`config.mk`:
```
export PLATFORM = ihp-sg13g2
export DESIGN_NAME = decoder_ifns_8di_seq
export DESIGN_NICKNAME = d
export VERILOG_FILES = /design/src/rtl/ifns_8di_pkg.sv /design/src/rtl/ifns_weight_rom.sv /design/src/rtl/decoder_ifns_8di_seq.sv
export SDC_FILE = /design/constraint.sdc
export NUM_CORES = 1
export LEC_CHECK = 0
export CAP_MARGIN = 20
export CELL_PAD_IN_SITES_DETAIL_PLACEMENT = 1
export CELL_PAD_IN_SITES_GLOBAL_PLACEMENT = 2
export CORE_ASPECT_RATIO = 0.75
export CORE_MARGIN = 17
export CORE_UTILIZATION = 40
export DETAILED_ROUTE_END_ITERATION = 8
export DONT_BUFFER_PORTS = 1
export GPL_TIMING_DRIVEN = 0
export PLACE_DENSITY = 0.82
export SYNTH_ARGS = -nofsm -noshare
export SYNTH_HDL_FRONTEND = slang
export SYNTH_SLANG_ARGS = --single-unit
```
`constraint.sdc`:
```
create_clock -name clk -period 1.9 [get_ports clk]
set_clock_uncertainty 0.2 [all_clocks]
set_input_delay 0.38 -clock clk [delete_from_list [all_inputs] [get_ports clk]]
set_output_delay 0.38 -clock clk [all_outputs]
set_load 0.02 [all_outputs]
```
`src/rtl/ifns_8di_pkg.sv`:
```
// ifns_8di_pkg
// Shared definitions for the sequential IFNS 8-bit decoder:
//   - codeword / data / accumulator / index widths
//   - per-bit weight table W[k], k = 1..11 (entries 0 and 12..15 are zero)
//   - FSM state enumeration
package ifns_8di_pkg;

    localparam int CW_W   = 11;  // codeword width
    localparam int DATA_W = 8;   // decoded data width
    localparam int ACC_W  = 9;   // holds the largest sum, 287
    localparam int IDX_W  = 4;   // bit index 1..11

    localparam logic [IDX_W-1:0] IDX_TOP  = 4'd11;
    localparam logic [IDX_W-1:0] IDX_LAST = 4'd1;

    // Weight of codeword bit d[k] lives at entry k. The top weight is 144
    // rather than the next Fibonacci number, so sums run past 255.
    localparam logic [DATA_W-1:0] WEIGHT_TABLE [16] = '{
        8'd0,   8'd1,  8'd1,  8'd2,  8'd3,  8'd5,  8'd8,  8'd13,
        8'd21,  8'd34, 8'd55, 8'd144, 8'd0, 8'd0,  8'd0,  8'd0
    };

    typedef enum logic [1:0] {
        ST_IDLE = 2'd0,
        ST_ACC  = 2'd1,
        ST_DONE = 2'd2
    } state_t;

endpackage

```
`src/rtl/ifns_weight_rom.sv`:
```
// ifns_weight_rom
// Combinational lookup of the weight for one codeword bit position.
// Ports:
//   idx    [3:0] in  : bit position k (1..11 are meaningful)
//   weight [7:0] out : W[k]; zero for idx 0 and 12..15
module ifns_weight_rom
    import ifns_8di_pkg::*;
(
    input  logic [IDX_W-1:0]  idx,
    output logic [DATA_W-1:0] weight
);

    // One-hot select across the table so every entry is an explicit mux leg.
    logic [DATA_W-1:0] leg [16];

    for (genvar gi = 0; gi < 16; gi++) begin : g_leg
        assign leg[gi] = (idx == IDX_W'(gi)) ? WEIGHT_TABLE[gi] : '0;
    end

    always_comb begin
        weight = '0;
        for (int i = 0; i < 16; i++) begin
            weight = weight | leg[i];
        end
    end

endmodule

```
`src/rtl/decoder_ifns_8di_seq.sv`:
```
// decoder_ifns_8di_seq
// Bit-serial IFNS decoder: accepts an 11-bit codeword, walks d[11]..d[1]
// one bit per clock, accumulating d[k]*W[k] into a 9-bit sum, then presents
// the low 8 bits plus an overflow flag until the consumer takes them.
// Ports:
//   clk, rst             : clock, synchronous active-high reset
//   in_valid / in_ready  : codeword handshake, in_cw[k-1] = d[k]
//   out_valid / out_ready: result handshake
//   out_data [7:0]       : sum[7:0], zero while out_valid = 0
//   out_err              : sum[8] (codeword decodes above 255)
module decoder_ifns_8di_seq
    import ifns_8di_pkg::*;
(
    input  logic              clk,
    input  logic              rst,
    input  logic              in_valid,
    output logic              in_ready,
    input  logic [CW_W-1:0]   in_cw,
    output logic              out_valid,
    input  logic              out_ready,
    output logic [DATA_W-1:0] out_data,
    output logic              out_err
);

    state_t              state_reg;
    logic [CW_W-1:0]     cw_reg;
    logic [ACC_W-1:0]    acc_reg;
    logic [ACC_W-1:0]    acc_next;
    logic [IDX_W-1:0]    idx_reg;
    logic [DATA_W-1:0]   weight;

    logic                in_ready_reg;
    logic                out_valid_reg;
    logic [DATA_W-1:0]   out_data_reg;
    logic                out_err_reg;

    ifns_weight_rom u_weight_rom (
        .idx    (idx_reg),
        .weight (weight)
    );

    // The captured codeword is shifted left each ACC cycle, so its MSB is
    // always the bit d[idx_reg] being processed.
    always_comb begin
        acc_next = acc_reg;
        if (cw_reg[CW_W-1]) begin
            acc_next = acc_reg + ACC_W'(weight);
        end
    end

    always_ff @(posedge clk) begin
        if (rst) begin
            state_reg     <= ST_IDLE;
            cw_reg        <= '0;
            acc_reg       <= '0;
            idx_reg       <= IDX_TOP;
            in_ready_reg  <= 1'b1;
            out_valid_reg <= 1'b0;
            out_data_reg  <= '0;
            out_err_reg   <= 1'b0;
        end else begin
            case (state_reg)
                ST_IDLE: begin
                    if (in_valid) begin
                        cw_reg       <= in_cw;
                        acc_reg      <= '0;
                        idx_reg      <= IDX_TOP;
                        in_ready_reg <= 1'b0;
                        state_reg    <= ST_ACC;
                    end
                end
                ST_ACC: begin
                    acc_reg <= acc_next;
                    cw_reg  <= cw_reg << 1;
                    idx_reg <= idx_reg - 4'd1;
                    if (idx_reg == IDX_LAST) begin
                        out_valid_reg <= 1'b1;
                        out_data_reg  <= acc_next[DATA_W-1:0];
                        out_err_reg   <= acc_next[ACC_W-1];
                        state_reg     <= ST_DONE;
                    end
                end
                ST_DONE: begin
                    // in_ready goes high together with the return to IDLE,
                    // so no codeword is taken on the consuming edge.
                    if (out_ready) begin
                        out_valid_reg <= 1'b0;
                        out_data_reg  <= '0;
                        out_err_reg   <= 1'b0;
                        in_ready_reg  <= 1'b1;
                        state_reg     <= ST_IDLE;
                    end
                end
                default: begin
                    state_reg     <= ST_IDLE;
                    in_ready_reg  <= 1'b1;
                    out_valid_reg <= 1'b0;
                    out_data_reg  <= '0;
                    out_err_reg   <= 1'b0;
                end
            endcase
        end
    end

    assign in_ready  = in_ready_reg;
    assign out_valid = out_valid_reg;
    assign out_data  = out_data_reg;
    assign out_err   = out_err_reg;

endmodule

```
== Word level (Yosys, flattened, before mapping) ==
Index checks and enable logic that the tools add are counted.

* Output and inout bits: 11
* Bits of input ports: 15
* Word-level logic and storage cells: 77
* Bits in registers: 37

* Bitwise logic cells: 12
* Add/sub/neg operators: 2
* Reductions and logical operators: 6
* Eq/ne operators: 16
* Muxes and demuxes: 33

{| class="wikitable"
|+ Operators by type and width
! cell !! number
|-
| OR 8 bit || 10
|-
| 2-to-1 mux 8 bit || 3
|-
| one-hot mux 8 bit (3 select lines) || 1
|-
| one-hot mux 11 bit (2 select lines) || 1
|-
| 2-to-1 mux 9 bit || 2
|-
| one-hot mux 9 bit (2 select lines) || 1
|-
| == test 4 x 3 -> 1 bit, second input constant || 4
|-
| == test 4 bit, second input constant || 4
|-
| 2-to-1 mux 4 bit || 3
|-
| 2-to-1 mux 6 bit || 2
|-
| 2-to-1 mux 11 bit || 1
|-
| 2-to-1 mux 2 bit || 5
|-
| adder 9 x 8 -> 9 bit || 1
|-
| one-hot mux 1 bit (3 select lines) || 3
|-
| AND reduction 3 bit || 3
|-
| == test 4 x 2 -> 1 bit, second input constant || 2
|-
| one-hot mux 4 bit (2 select lines) || 1
|-
| 2-to-1 mux 1 bit || 7
|-
| != test 2 bit, second input constant || 3
|-
| one-hot mux 2 bit (3 select lines) || 1
|-
| 2-to-1 mux 5 bit || 1
|-
| == test 4 x 1 -> 1 bit, second input constant || 1
|-
| subtractor 4 x 1 -> 4 bit, second input constant || 1
|-
| 2-to-1 mux 3 bit || 1
|-
| 6 further kinds || 7
|}

== Depth between registers and ports, before layout ==
Gate-level depths: netlist (run 1).

* Depth after elaboration: 16
* Mapped depth: 10
* Mapped depth without buffers: 8

== Hierarchy ==
A second synthesis (run 1) with hierarchy kept.

* Cell total of the unflattened synthesis: 296
* Area total of the unflattened synthesis: 4,234.5 um^2

{| class="wikitable"
|+ Modules (own cells, without submodules)
! module !! area each (um^2) !! instances !! sequential area each (um^2) !! cells each
|-
| decoder_ifns_8di_seq || 3,955.1 || 1 || 1,812.6 || 270
|-
| ifns_weight_rom || 279.4 || 1 || 0.0 || 26
|}

== Least setup slack after synthesis (run 1) ==
Ideal clock, no wire load.

* Kind: reg2reg
* Start point: register idx_reg[0]
* End point: register acc_reg[8]
* Stages on the path, launching flop included: 10
* Library setup time: 0.138 ns
* Arrival: 1.342 ns
* Setup slack: 0.220 ns
* Path buffers: 1
* Required time: 1.562 ns
* Cells stage by stage: dfrbpq_1 -> nor2b_1 -> a22oi_1 -> a21o_1 -> buf_4 -> a221oi_1 -> nor4_2 -> a21o_1 -> a21o_1 -> a221oi_1

* Word-level cells in the longest chain between the ends: 15

{| class="wikitable"
|+ Ends and longest elaborated chain
! element !! RTL line !! RTL
|-
| start, declared || decoder_ifns_8di_seq.sv:29 || <nowiki>logic [IDX_W-1:0] idx_reg;</nowiki>
|-
| start signal, assigned || decoder_ifns_8di_seq.sv:75 || <nowiki>idx_reg <= idx_reg - 4'd1;</nowiki>
|-
| == test 4 x 1 -> 1 bit or == test 4 x 2 -> 1 bit (tied branches) || ifns_weight_rom.sv:17 || <nowiki>assign leg[gi] = (idx == IDX_W'(gi)) ? WEIGHT_TABLE[gi] : '0;</nowiki>
|-
| 2-to-1 mux 1 bit || ifns_weight_rom.sv:17 ||
|-
| OR 8 bit (9 in a row) || ifns_weight_rom.sv:23 || <nowiki>weight = weight | leg[i];</nowiki>
|-
| OR 8 bit (*) || ifns_weight_rom.sv:23 ||
|-
| adder 9 x 8 -> 9 bit (*) || decoder_ifns_8di_seq.sv:47 || <nowiki>acc_next = acc_reg + ACC_W'(weight);</nowiki>
|-
| 2-to-1 mux 9 bit (*) || decoder_ifns_8di_seq.sv:46 || <nowiki>if (cw_reg[CW_W-1]) begin</nowiki>
|-
| one-hot mux 9 bit (2 select lines) (*) || decoder_ifns_8di_seq.sv:62 || <nowiki>case (state_reg)</nowiki>
|-
| end signal, assigned || decoder_ifns_8di_seq.sv:73 || <nowiki>acc_reg <= acc_next;</nowiki>
|-
| end, declared || decoder_ifns_8di_seq.sv:27 || <nowiki>logic [ACC_W-1:0] acc_reg;</nowiki>
|}

Mark *: on every way between the ends. The rest lies on a longest branch, timed or not.
A chain may end at the register's enable or synchronous reset.

== Worst setup path in the final report (run 1) ==
* Start point: register idx_reg[3]
* End point: register acc_reg[8]

Same word-level chain as after synthesis.

==> metrics.yaml, run 1 <==
cts:
  cts_root_buffer: "buf_4"
  cts_made_buffers: 9
  cts_tree: "done"
  cts.sink_count: 37
  hold_buffers: 0
  path_clk_slew_ns: 0.04
  insertion_delay_ns: 0.23
  cts_buffer_depth: 2
  htreeDepth: 3
floorplanning:
  die_area_mm2: 0.0209
  io_pins: 26
  die_x_um: 161
  start_util_pct: 42.4
  tap_cells: 0
  die_h_um: 130
  rows: 24
  core_area_mm2: 0.0115
logic_synthesis:
  yosysTopAreaCell: "dfrbpq_1"
  synth_area_leaders: "dfrbpq_1 (37%), a21oi_1 (7.6%), nand2_1 (7.4%), o21ai_1 (5.8%), nand3_1 (4.8%)"
  synth.avg_cell_area_um2: 13.5
  yosysTopAreaCellShare_pct: 37.2
  yosysMostFrequentCell: "nand2_1"
  yosysWarnings: 1
  synth-seq-cells: 37
  synth_common_cells: "nand2_1 (50), a21oi_1 (41), dfrbpq_1 (37)"
  ys_types: 36
  syn_area_mm2: 0.00487
  ys_seq_area_share_pct: 37.2
  dominantRegCellSynth: "dfrbpq_1"
  synthCells: 362
worst_setup_path:
  crit_path_max_incr_delay_ns: 0.21
  cp_common_cell: "a21o_1"
  cp_slowest_cell: "dfrbpq_2"
  cp.required_ns: 1.78
  timing_worst_setup_path_type: "flop to flop"
  critPathLaunchType: "flop"
  cp-end-kind: "flop"
  critical_path.cell_chain: "buf_1 > inv_2 > mux2_1 > a21o_1 > buf_8 > buf_8 > a221oi_1 > nor4_2 > buf_2 > a21o_1 > a21o_1 > a221oi_1"
  crit_arrival_ns: 1.82
  path_max_fanout: 8
sta:
  hold_viol: 0
  holdWs_ns: 0.0676
  min_period_ns: 1.94
  setup_viol: 2
  fin_ws_ns: -0.0383
  maxSlewViolCount: 0
  rsz0062_at_grt: "true"
  fmax_mhz: 516
  post-route-period-util_pct: 102
  tightest_slew_ns: 0.367
  drv_fanout: 0
  max_slew_margin_pct: 85.4
  fin_setup_tns_ns: -0.0681
routing:
  vias: 2772
  avgRoutedWirePerCell_um: 27.4
  initialDrtViolationCount: 130
  drtAntennaViolNets: 0
  wirelength_mm: 12.6
  route.detailed.drc: 0
  viasPerCell: 6.04
  first_pass_iters: 4
power_and_ir_drop:
  p_leak_nw: 333
  ir_drop_mv: 3.40
  power_density_mw_per_mm2: 280
  power_w: 0.00162
grt:
  grt_pass1_vias: 2956
  metal4_usage_pct: 0.114
  grt_max_degree: 9
  overflow: 0
  use_metal3_pct: 14.5
  grt_use_total_pct: 8.50
  metal2_usage_pct: 20.1
  top_usage_layer: "Metal2"
  grt_pass1_wl_mm: 19.6
  antenna_found_initial: 0
run_status:
  outcome: "finished, violations left"
  failed_checks: "negative setup slack"
finish:
  fillers: 859
  num_antenna_cells: 0
  utilization_pct: 50.4
  area_growth_pct: 18.8
  final_nets: 473
  layout-drive-gt1-share_pct: 12.2
  largest_register_ffs: 11
placed_design:
  routabilityCongestion: 0.467
  dpl.hpwl_mm: 9.64
  io_buffers: 0
flow_run:
  cap_violations: 0
hold_path:
  hp-class: "input port to flop"
==> area by class of cell <==
cell class                 instances  area [um^2]  area share, %
sequential                        37         1820           31.4
inverter                          18          102           1.75
clock buffer                       9          131           2.26
tie                               37          269           4.64
clock inverter                     3         16.3          0.282
multi-input combinational        283         2720           47.0
buffer                            22          267           4.61
timing repair buffer              50          463           7.99
==> per-layer routing <==
metal	vias up	wire length (um)
Metal2	1280	6340
Metal1	1455	-
Metal5	-	0
Metal4	0	268
Metal3	37	5960
==> placed cells by master (no fill, tap or decap), types with 5 or more instances in the layout <==
master / Yosys / layout
a22oi_1: 9 / 9
and2_1: 6 / 6
and3_1: 5 / 5
dfrbpq_1: 37 / 33
buf_2: 1 / 12
inv_1: 18 / 19
nor2_1: 32 / 32
buf_4: 4 / 17
nand2b_1: 9 / 8
nor3_1: 17 / 16
nand3_1: 26 / 26
nand2_1: 50 / 49
a21oi_1: 41 / 40
buf_8: 4 / 5
tiehi: 1 / 37
xnor2_1: 5 / 5
a221oi_1: 8 / 8
a21o_1: 11 / 11
o21ai_1: 31 / 31
or4_1: 5 / 5
buf_1: 13 / 45
==> through the flow <==
step                      setup slack (ns)  cell area [um^2]  cells
after global routing                -0.169              5790    459
final                              -0.0383              5790    459
after CTS                          0.00162              5700    455
after global placement              -0.129              5130    398
after detailed placement            -0.272              5280    418
after floorplan                      0.220              5130    398
==> power breakdown <==
group / switching (W) / internal, W
clock: 0.000203 / 0.000179
combinational: 0.000105 / 0.0000543
sequential: 0.0000116 / 0.00107
total: 0.000320 / 0.00130
==> worst paths after layout <==
| check | startpoint | end | slack (ns) | cells after the start |
|---|---|---|---|---|
| worst max-delay path | idx_reg[3] | acc_reg[8] | -0.04 | 12 |
| worst min-delay path | in_cw[0] | cw_reg[0] | 0.07 | 2 |
| worst max register to register | idx_reg[3] | acc_reg[8] | -0.04 | 12 |
| worst min register to register | cw_reg[5] | cw_reg[5] | 0.11 | 2 |
==> logic make-up (layout without fill, tap and decap cells) <==
kind of cell,after synthesis,count (layout),synth area share (%)
AND/OR/NAND/NOR,173,173,31.3
AO/OA/AOI/OAI,102,102,21.3
buffers and inverters,41,102,7.56
flip-flops,37,37,37.2
XOR/XNOR,6,6,1.79
multiplexers,2,2,0.782
other,1,37,0.149
==> what timing repair did <==
item / in CTS / in global routing
setup buffers: 27 / 11
endpoints found under the setup margin: 14 / 12
gates resized for setup: 19 / 15
pin swaps: 16 / 12
hold endpoints to repair: 0 / 0
==> critical path, delay by kind of cell (launching register included) <==
family / cells / cell delay [ns]
AND/OR/NAND/NOR: 1 / 0.08
flip-flops: 1 / 0.21
multiplexers: 1 / 0.18
buffers and inverters: 5 / 0.40
AO/OA/AOI/OAI: 5 / 0.71
No activity file was read; power rests on OpenSTA's default activity.
==> inputs of run 2 (changes only) <==
--- a/config.mk
+++ b/config.mk
@@ -8,9 +8,9 @@
 export CAP_MARGIN = 20
 export CELL_PAD_IN_SITES_DETAIL_PLACEMENT = 1
 export CELL_PAD_IN_SITES_GLOBAL_PLACEMENT = 2
-export CORE_ASPECT_RATIO = 0.75
 export CORE_MARGIN = 17
 export CORE_UTILIZATION = 40
+export CTS_CLUSTER_DIAMETER = 200
 export DETAILED_ROUTE_END_ITERATION = 8
 export DONT_BUFFER_PORTS = 1
 export GPL_TIMING_DRIVEN = 0
==> run 2 against run 1 <==
Against the previous run: the run now ends clean; count of clock-buffer cells in the layout stayed put; sequential share of layout area is 1.1 points lower; design area is 3.8% higher; total power hardly changed; core utilization is 1.3 points higher; via count is 5.6% higher; global-route usage hardly changed; setup slack better by 0.058 ns; combinational power is 4% higher; fmax is 3.1% higher; wire length is 5.1% higher; flip-flop and latch count stayed put; highest routed layer is now Metal5.
==> metrics.yaml, run 2 (synthesis gave the netlist of run 1 again) <==
cts:
  cts.sink_count: 37  # unchanged
  insertion_delay_ns: 0.24  # was 0.23 ns
  cts_tree: "done"  # unchanged
  cts_made_buffers: 9  # unchanged
  path_clk_slew_ns: 0.04  # about the same
  cts_buffer_depth: 2  # unchanged
  cts_root_buffer: "buf_4"  # unchanged
  htreeDepth: 3  # unchanged
sta:
  min_period_ns: 1.88  # was 1.94 ns
  holdWs_ns: 0.0652  # was 0.0676 ns
  maxSlewViolCount: 0  # unchanged
  hold_viol: 0  # unchanged
  max_slew_margin_pct: 88.3  # was 85.4%
  drv_fanout: 0  # unchanged
  post-route-period-util_pct: 99.0  # was 102%
  rsz0062_at_grt: "true"  # unchanged
  fmax_mhz: 532  # was 516 MHz
  tightest_slew_ns: 0.293  # was 0.367 ns
  setup_viol: 0  # was 2
worst_setup_path:
  crit_arrival_ns: 1.78  # was 1.82 ns
  cp-end-kind: "flop"  # unchanged
  critPathLaunchType: "flop"  # unchanged
  crit_path_max_incr_delay_ns: 0.23  # was 0.21 ns
  critical_path.cell_chain: "buf_2 > nor2b_2 > mux2_2 > buf_1 > nand3_1 > a22oi_1 > o21ai_1 > buf_2 > a21o_1 > a21o_1 > a221oi_1"  # was buf_1 > inv_2 > mux2_1 > a21o_1 > buf_8 > buf_8 > a221oi_1 > nor4_2 > buf_2 > a21o_1 > a21o_1 > a221oi_1
  path_max_fanout: 6  # was 8
  timing_worst_setup_path_type: "flop to flop"  # unchanged
  cp.required_ns: 1.80  # was 1.78 ns
  cp_slowest_cell: "dfrbpq_2"  # unchanged
placed_design:
  place_inst: 418  # unchanged
  io_buffers: 0  # unchanged
  routabilityCongestion: 0.466  # was 0.467
  placed_area_mm2: 0.00528  # unchanged
  dpl.hpwl_mm: 9.76  # was 9.64 mm
grt:
  grt_pass1_vias: 2941  # was 2956
  grt_use_total_pct: 8.50  # about the same
  top_usage_layer: "Metal2"  # unchanged
  use_metal3_pct: 12.6  # was 14.5%
  overflow: 0  # unchanged
  grt_max_degree: 9  # unchanged
  antenna_found_initial: 0  # unchanged
  metal2_usage_pct: 22.5  # was 20.1%
  grt_pass1_wl_mm: 20.1  # was 19.6 mm
  metal4_usage_pct: 0.131  # was 0.114%
routing:
  avgRoutedWirePerCell_um: 27.4  # about the same
  first_pass_iters: 4  # unchanged
  viasPerCell: 6.07  # was 6.04
  route.detailed.drc: 0  # unchanged
  wirelength_mm: 13.2  # was 12.6 mm
  initialDrtViolationCount: 203  # was 130
  drtAntennaViolNets: 0  # unchanged
  vias: 2927  # was 2772
hold_path:
  hp-class: "input port to flop"  # unchanged
power_and_ir_drop:
  intPower_w: 0.00131  # was 0.00130 W
  comb_power_share_pct: 10.2  # was 9.8%
  power.switching_w: 0.000317  # was 0.000320 W
  ir_drop_mv: 2.88  # was 3.40 mV
  p_sw_share_pct: 19.5  # was 19.7%
  pwr-share-seq_pct: 66.6  # about the same
  power_density_mw_per_mm2: 270  # was 280 mW/mm^2
  p_clk_share_pct: 23.3  # was 23.6%
  power_w: 0.00162  # about the same
  p_leak_nw: 329  # was 333 nW
finish:
  fillers: 856  # was 859
  layout-drive-gt1-share_pct: 12.0  # was 12.2%
  finalNonFillerCells: 482  # was 459
  final_nets: 496  # was 473
  layout_commonest_cell: "buf_1"  # was nand2_1
  final_cell_mix: "buf_1 (70), nand2_1 (49), a21oi_1 (39)"  # was nand2_1 (49), buf_1 (45), a21oi_1 (40)
  largest_register_ffs: 11  # unchanged
  stdcell_area_mm2: 0.00601  # was 0.00579 mm^2
  num_antenna_cells: 0  # unchanged
  area_growth_pct: 23.3  # was 18.8%
floorplanning:
  die_x_um: 144  # was 161 um
  core_area_mm2: 0.0116  # was 0.0115 mm^2
  start_util_pct: 41.9  # was 42.4%
  die_h_um: 144  # was 130 um
  rows: 28  # was 24
  tap_cells: 0  # unchanged
  io_pins: 26  # unchanged
  die_area_mm2: 0.0208  # was 0.0209 mm^2
run_status:
  outcome: "complete, no violations"  # was finished, violations left
flow_run:
  cap_violations: 0  # unchanged
[run 2: changes by cell type in the layout (fill, tap and decap cells not counted), moves of 3 or more]
cell	before	now
buf_1	45	70
buf_8	5	9
buf_2	12	9
buf_4	17	14
[run 2: worst max-delay path: cells and delay by family, from the launching register on]
family	cells	cell delay [ns]
multiplexers	1	0.16
AND/OR/NAND/NOR	2	0.25
flip-flops	1	0.23
AO/OA/AOI/OAI	5	0.63
buffers and inverters	3	0.30
[run 2: area by class of cell]
class                   instances  area (um^2)  area share (%)
multi-input cells             283         2740            45.5
flip-flops and latches         37         1820            30.3
repair buffers                 74          670            11.1
tie cells                      37          269            4.47
plain buffers                  21          265            4.41
clock buffers                   9          131            2.17
inverters                      18          102            1.69
clock inverters                 3         16.3           0.272
[run 2: metrics by stage]
stage                     TNS [ns]  util, %  worst slack, ns
after floorplan                  0        -            0.220
after global placement      -0.371     44.1          -0.0998
after detailed placement     -2.00     45.4           -0.226
after CTS                        0     48.5          0.00741
after global routing        -0.427     51.7          -0.0798
final                            0     51.7           0.0197
[run 2: power groups by stage]
stage	combinational, W	sequential [W]	clock [W]
global placement	0.000135	0.00109	0
detailed placement	0.000149	0.00109	0
finish	0.000165	0.00108	0.000378
CTS	0.000155	0.00108	0.000387
floorplan	0.000101	0.00109	0
global route	0.000187	0.00108	0.000419
[run 2: routing by layer]
metal	wire, um	share of wire [%]
Metal2	7010	53
Metal3	5620	43
Metal4	572	4.3
Metal5	5	0.038
[run 2: path summary, 6_finish.rpt]
kind	startpoint	end	slack (ns)	cells past startpoint
setup / recovery	idx_reg[2]	acc_reg[8]	0.02	11
hold / removal	in_cw[0]	cw_reg[0]	0.07	2
setup reg to reg	idx_reg[2]	acc_reg[8]	0.02	11
hold reg to reg	cw_reg[8]	cw_reg[8]	0.11	2
[run 2: repair_timing]
item | in CTS | in global routing
setup buffers | 21 | 33
hold endpoints to repair | 0 | 0
endpoints found under the setup margin | 12 | 15
pin swaps | 8 | 28
hold buffers | 0 | 0
resized for setup | 15 | 24
==> inputs of run 3 (changes only) <==
==> constraint.sdc (replaced) <==
create_clock -name clk -period 1.8 [get_ports clk]
set_clock_uncertainty 0.2 [all_clocks]
set_input_delay 0.36 -clock clk [delete_from_list [all_inputs] [get_ports clk]]
set_output_delay 0.36 -clock clk [all_outputs]
set_load 0.02 [all_outputs]
==> run 3 against run 2 <==
Against the previous run: the flow now finishes with violations (negative setup slack); die area did not move; clock power rose by 4%; first-iteration DRC count fell by 7.9%; sequential share of layout area fell by 1.0 points; critical path depth rose by 1; core utilization rose by 1.8 points; via count rose by 3.1%; fmax rose by 0.13%; critical endpoint is now out_err.
==> metrics.yaml, run 3 (synthesis gave the netlist of run 1 again) <==
grt:
  grt_pass1_wl_mm: 20.5  # was 20.1 mm
  grt_max_degree: 9  # unchanged
  overflow: 0  # unchanged
  grt_use_total_pct: 8.68  # was 8.50%
  antenna_found_initial: 0  # unchanged
  grt_pass1_vias: 2995  # was 2941
cts:
  htreeDepth: 3  # unchanged
  cts.sink_count: 37  # unchanged
  cts_buffer_depth: 2  # unchanged
  path_clk_slew_ns: 0.04  # about the same
  cts_root_buffer: "buf_4"  # unchanged
  cts_tree: "done"  # unchanged
  hold_buffers: 0  # unchanged
  cts_made_buffers: 9  # unchanged
  insertion_delay_ns: 0.23  # was 0.24 ns
sta:
  tightest_slew_ns: 0.307  # was 0.293 ns
  fin_ws_ns: -0.0779  # was 0.0197 ns
  holdWs_ns: 0.0519  # was 0.0652 ns
  drv_fanout: 0  # unchanged
  min_period_ns: 1.88  # about the same
  setup_viol: 13  # was 0
  rsz0062_at_grt: "true"  # unchanged
  hold_viol: 0  # unchanged
  max_slew_margin_pct: 87.7  # was 88.3%
  fmax_mhz: 533  # was 532 MHz
  post-route-period-util_pct: 104  # was 99.0%
  maxSlewViolCount: 0  # unchanged
worst_setup_path:
  timing_worst_setup_path_type: "flop to flop"  # unchanged
  critical_path.cell_chain: "buf_1 > nor2b_1 > o21ai_1 > a21o_1 > buf_8 > a221oi_1 > nor4_2 > buf_2 > a21o_1 > buf_2 > a21o_1 > o21ai_1"  # was buf_2 > nor2b_2 > mux2_2 > buf_1 > nand3_1 > a22oi_1 > o21ai_1 > buf_2 > a21o_1 > a21o_1 > a221oi_1
  crit_arrival_ns: 1.78  # about the same
  cp.required_ns: 1.70  # was 1.80 ns
  cp_common_cell: "a21o_1"
  critPathLaunchType: "flop"  # unchanged
  cp_slowest_cell: "dfrbpq_2"  # unchanged
  path_max_fanout: 4  # was 6
  cp-end-kind: "flop"  # unchanged
  crit_path_max_incr_delay_ns: 0.20  # was 0.23 ns
floorplanning:
  core_area_mm2: 0.0116  # unchanged
  start_util_pct: 41.9  # unchanged
  die_area_mm2: 0.0208  # unchanged
  die_x_um: 144  # unchanged
  rows: 28  # unchanged
  die_h_um: 144  # unchanged
  io_pins: 26  # unchanged
  tap_cells: 0  # unchanged
placed_design:
  dpl.hpwl_mm: 9.76  # unchanged
  place_inst: 418  # unchanged
  routabilityCongestion: 0.466  # unchanged
  io_buffers: 0  # unchanged
finish:
  largest_register_ffs: 11  # unchanged
  num_antenna_cells: 0  # unchanged
  final_nets: 514  # was 496
  layout-drive-gt1-share_pct: 13.4  # was 12.0%
  finalNonFillerCells: 500  # was 482
  layout_commonest_cell: "buf_1"  # unchanged
  area_growth_pct: 27.6  # was 23.3%
  final_cell_mix: "buf_1 (84), nand2_1 (48), a21oi_1 (38)"  # was buf_1 (70), nand2_1 (49), a21oi_1 (39)
power_and_ir_drop:
  pwr-share-seq_pct: 66.4  # was 66.6%
  intPower_w: 0.00139  # was 0.00131 W
  power.switching_w: 0.000333  # was 0.000317 W
  p_sw_share_pct: 19.4  # was 19.5%
  ir_drop_mv: 5.23  # was 2.88 mV
  power_density_mw_per_mm2: 276  # was 270 mW/mm^2
  p_clk_share_pct: 22.9  # was 23.3%
  p_leak_nw: 314  # was 329 nW
  comb_power_share_pct: 10.7  # was 10.2%
hold_path:
  hp-class: "input port to flop"  # unchanged
run_status:
  failed_checks: "negative setup slack"
  outcome: "finished, violations left"  # was complete, no violations
routing:
  first_pass_iters: 4  # unchanged
  vias: 3019  # was 2927
  route.detailed.drc: 0  # unchanged
  avgRoutedWirePerCell_um: 27.0  # was 27.4 um
  wirelength_mm: 13.5  # was 13.2 mm
  drtAntennaViolNets: 0  # unchanged
  viasPerCell: 6.04  # was 6.07
  initialDrtViolationCount: 187  # was 203
flow_run:
  cap_violations: 0  # unchanged
## run 3: repair_timing
item / CTS / global route
pin swaps: 20 / 31
gates resized for setup: 23 / 29
setup buffers: 30 / 43
endpoints found under the setup margin: 17 / 22
gates cloned: 0 / 0
## run 3: cell type report
cell class	instances	area, um^2
Sequential cell	37	1820
Tie cell	37	269
Clock buffer	9	131
Clock inverter	3	16.3
Fill cell	868	5420
Timing Repair Buffer	92	833
Inverter	18	105
Multi-Input combinational cell	283	2760
Buffer	21	281
## run 3: final timing paths
path	from	to	slack (ns)	depth (start not counted)
worst max-delay path	idx_reg[3]	out_err	-0.08	12
worst min-delay path	in_cw[0]	cw_reg[0]	0.05	2
worst max register to register	idx_reg[3]	out_err	-0.08	12
worst min register to register	cw_reg[8]	cw_reg[8]	0.11	2
## run 3: through the flow
step	utilization, %	power, W	worst slack, ns	area [um^2]	setup TNS [ns]
CTS	49.6	0.00171	-0.0586	5770	-0.185
global placement	44.1	0.00130	-0.200	5130	-1.52
finish	53.4	0.00172	-0.0779	6220	-0.570
detailed placement	45.4	0.00131	-0.326	5280	-3.41
global route	53.4	0.00179	-0.156	6220	-1.72
floorplan	-	0.00126	0.120	5130	0
## run 3: worst max-delay path: cells and delay by family (launching register included)
family	cells	cell delay, ns
buf+inv	4	0.35
simple gates	2	0.21
compound gates	6	0.79
flops	1	0.20
## run 3: layer usage
metal   up-vias  track usage [%]  wire, um
Metal1     1540                -         -
Metal3       69             12.8      5680
Metal2     1406             23.2      7260
Metal5        -                0        20
Metal4        4                0       550
## run 3: power groups by stage
stage               Sequential [W]  Combinational, W  Clock [W]
detailed placement         0.00115          0.000157          0
global route               0.00114          0.000207   0.000441
finish                     0.00114          0.000184   0.000393
global placement           0.00115          0.000143          0
CTS                        0.00114          0.000165   0.000408
floorplan                  0.00115          0.000107          0
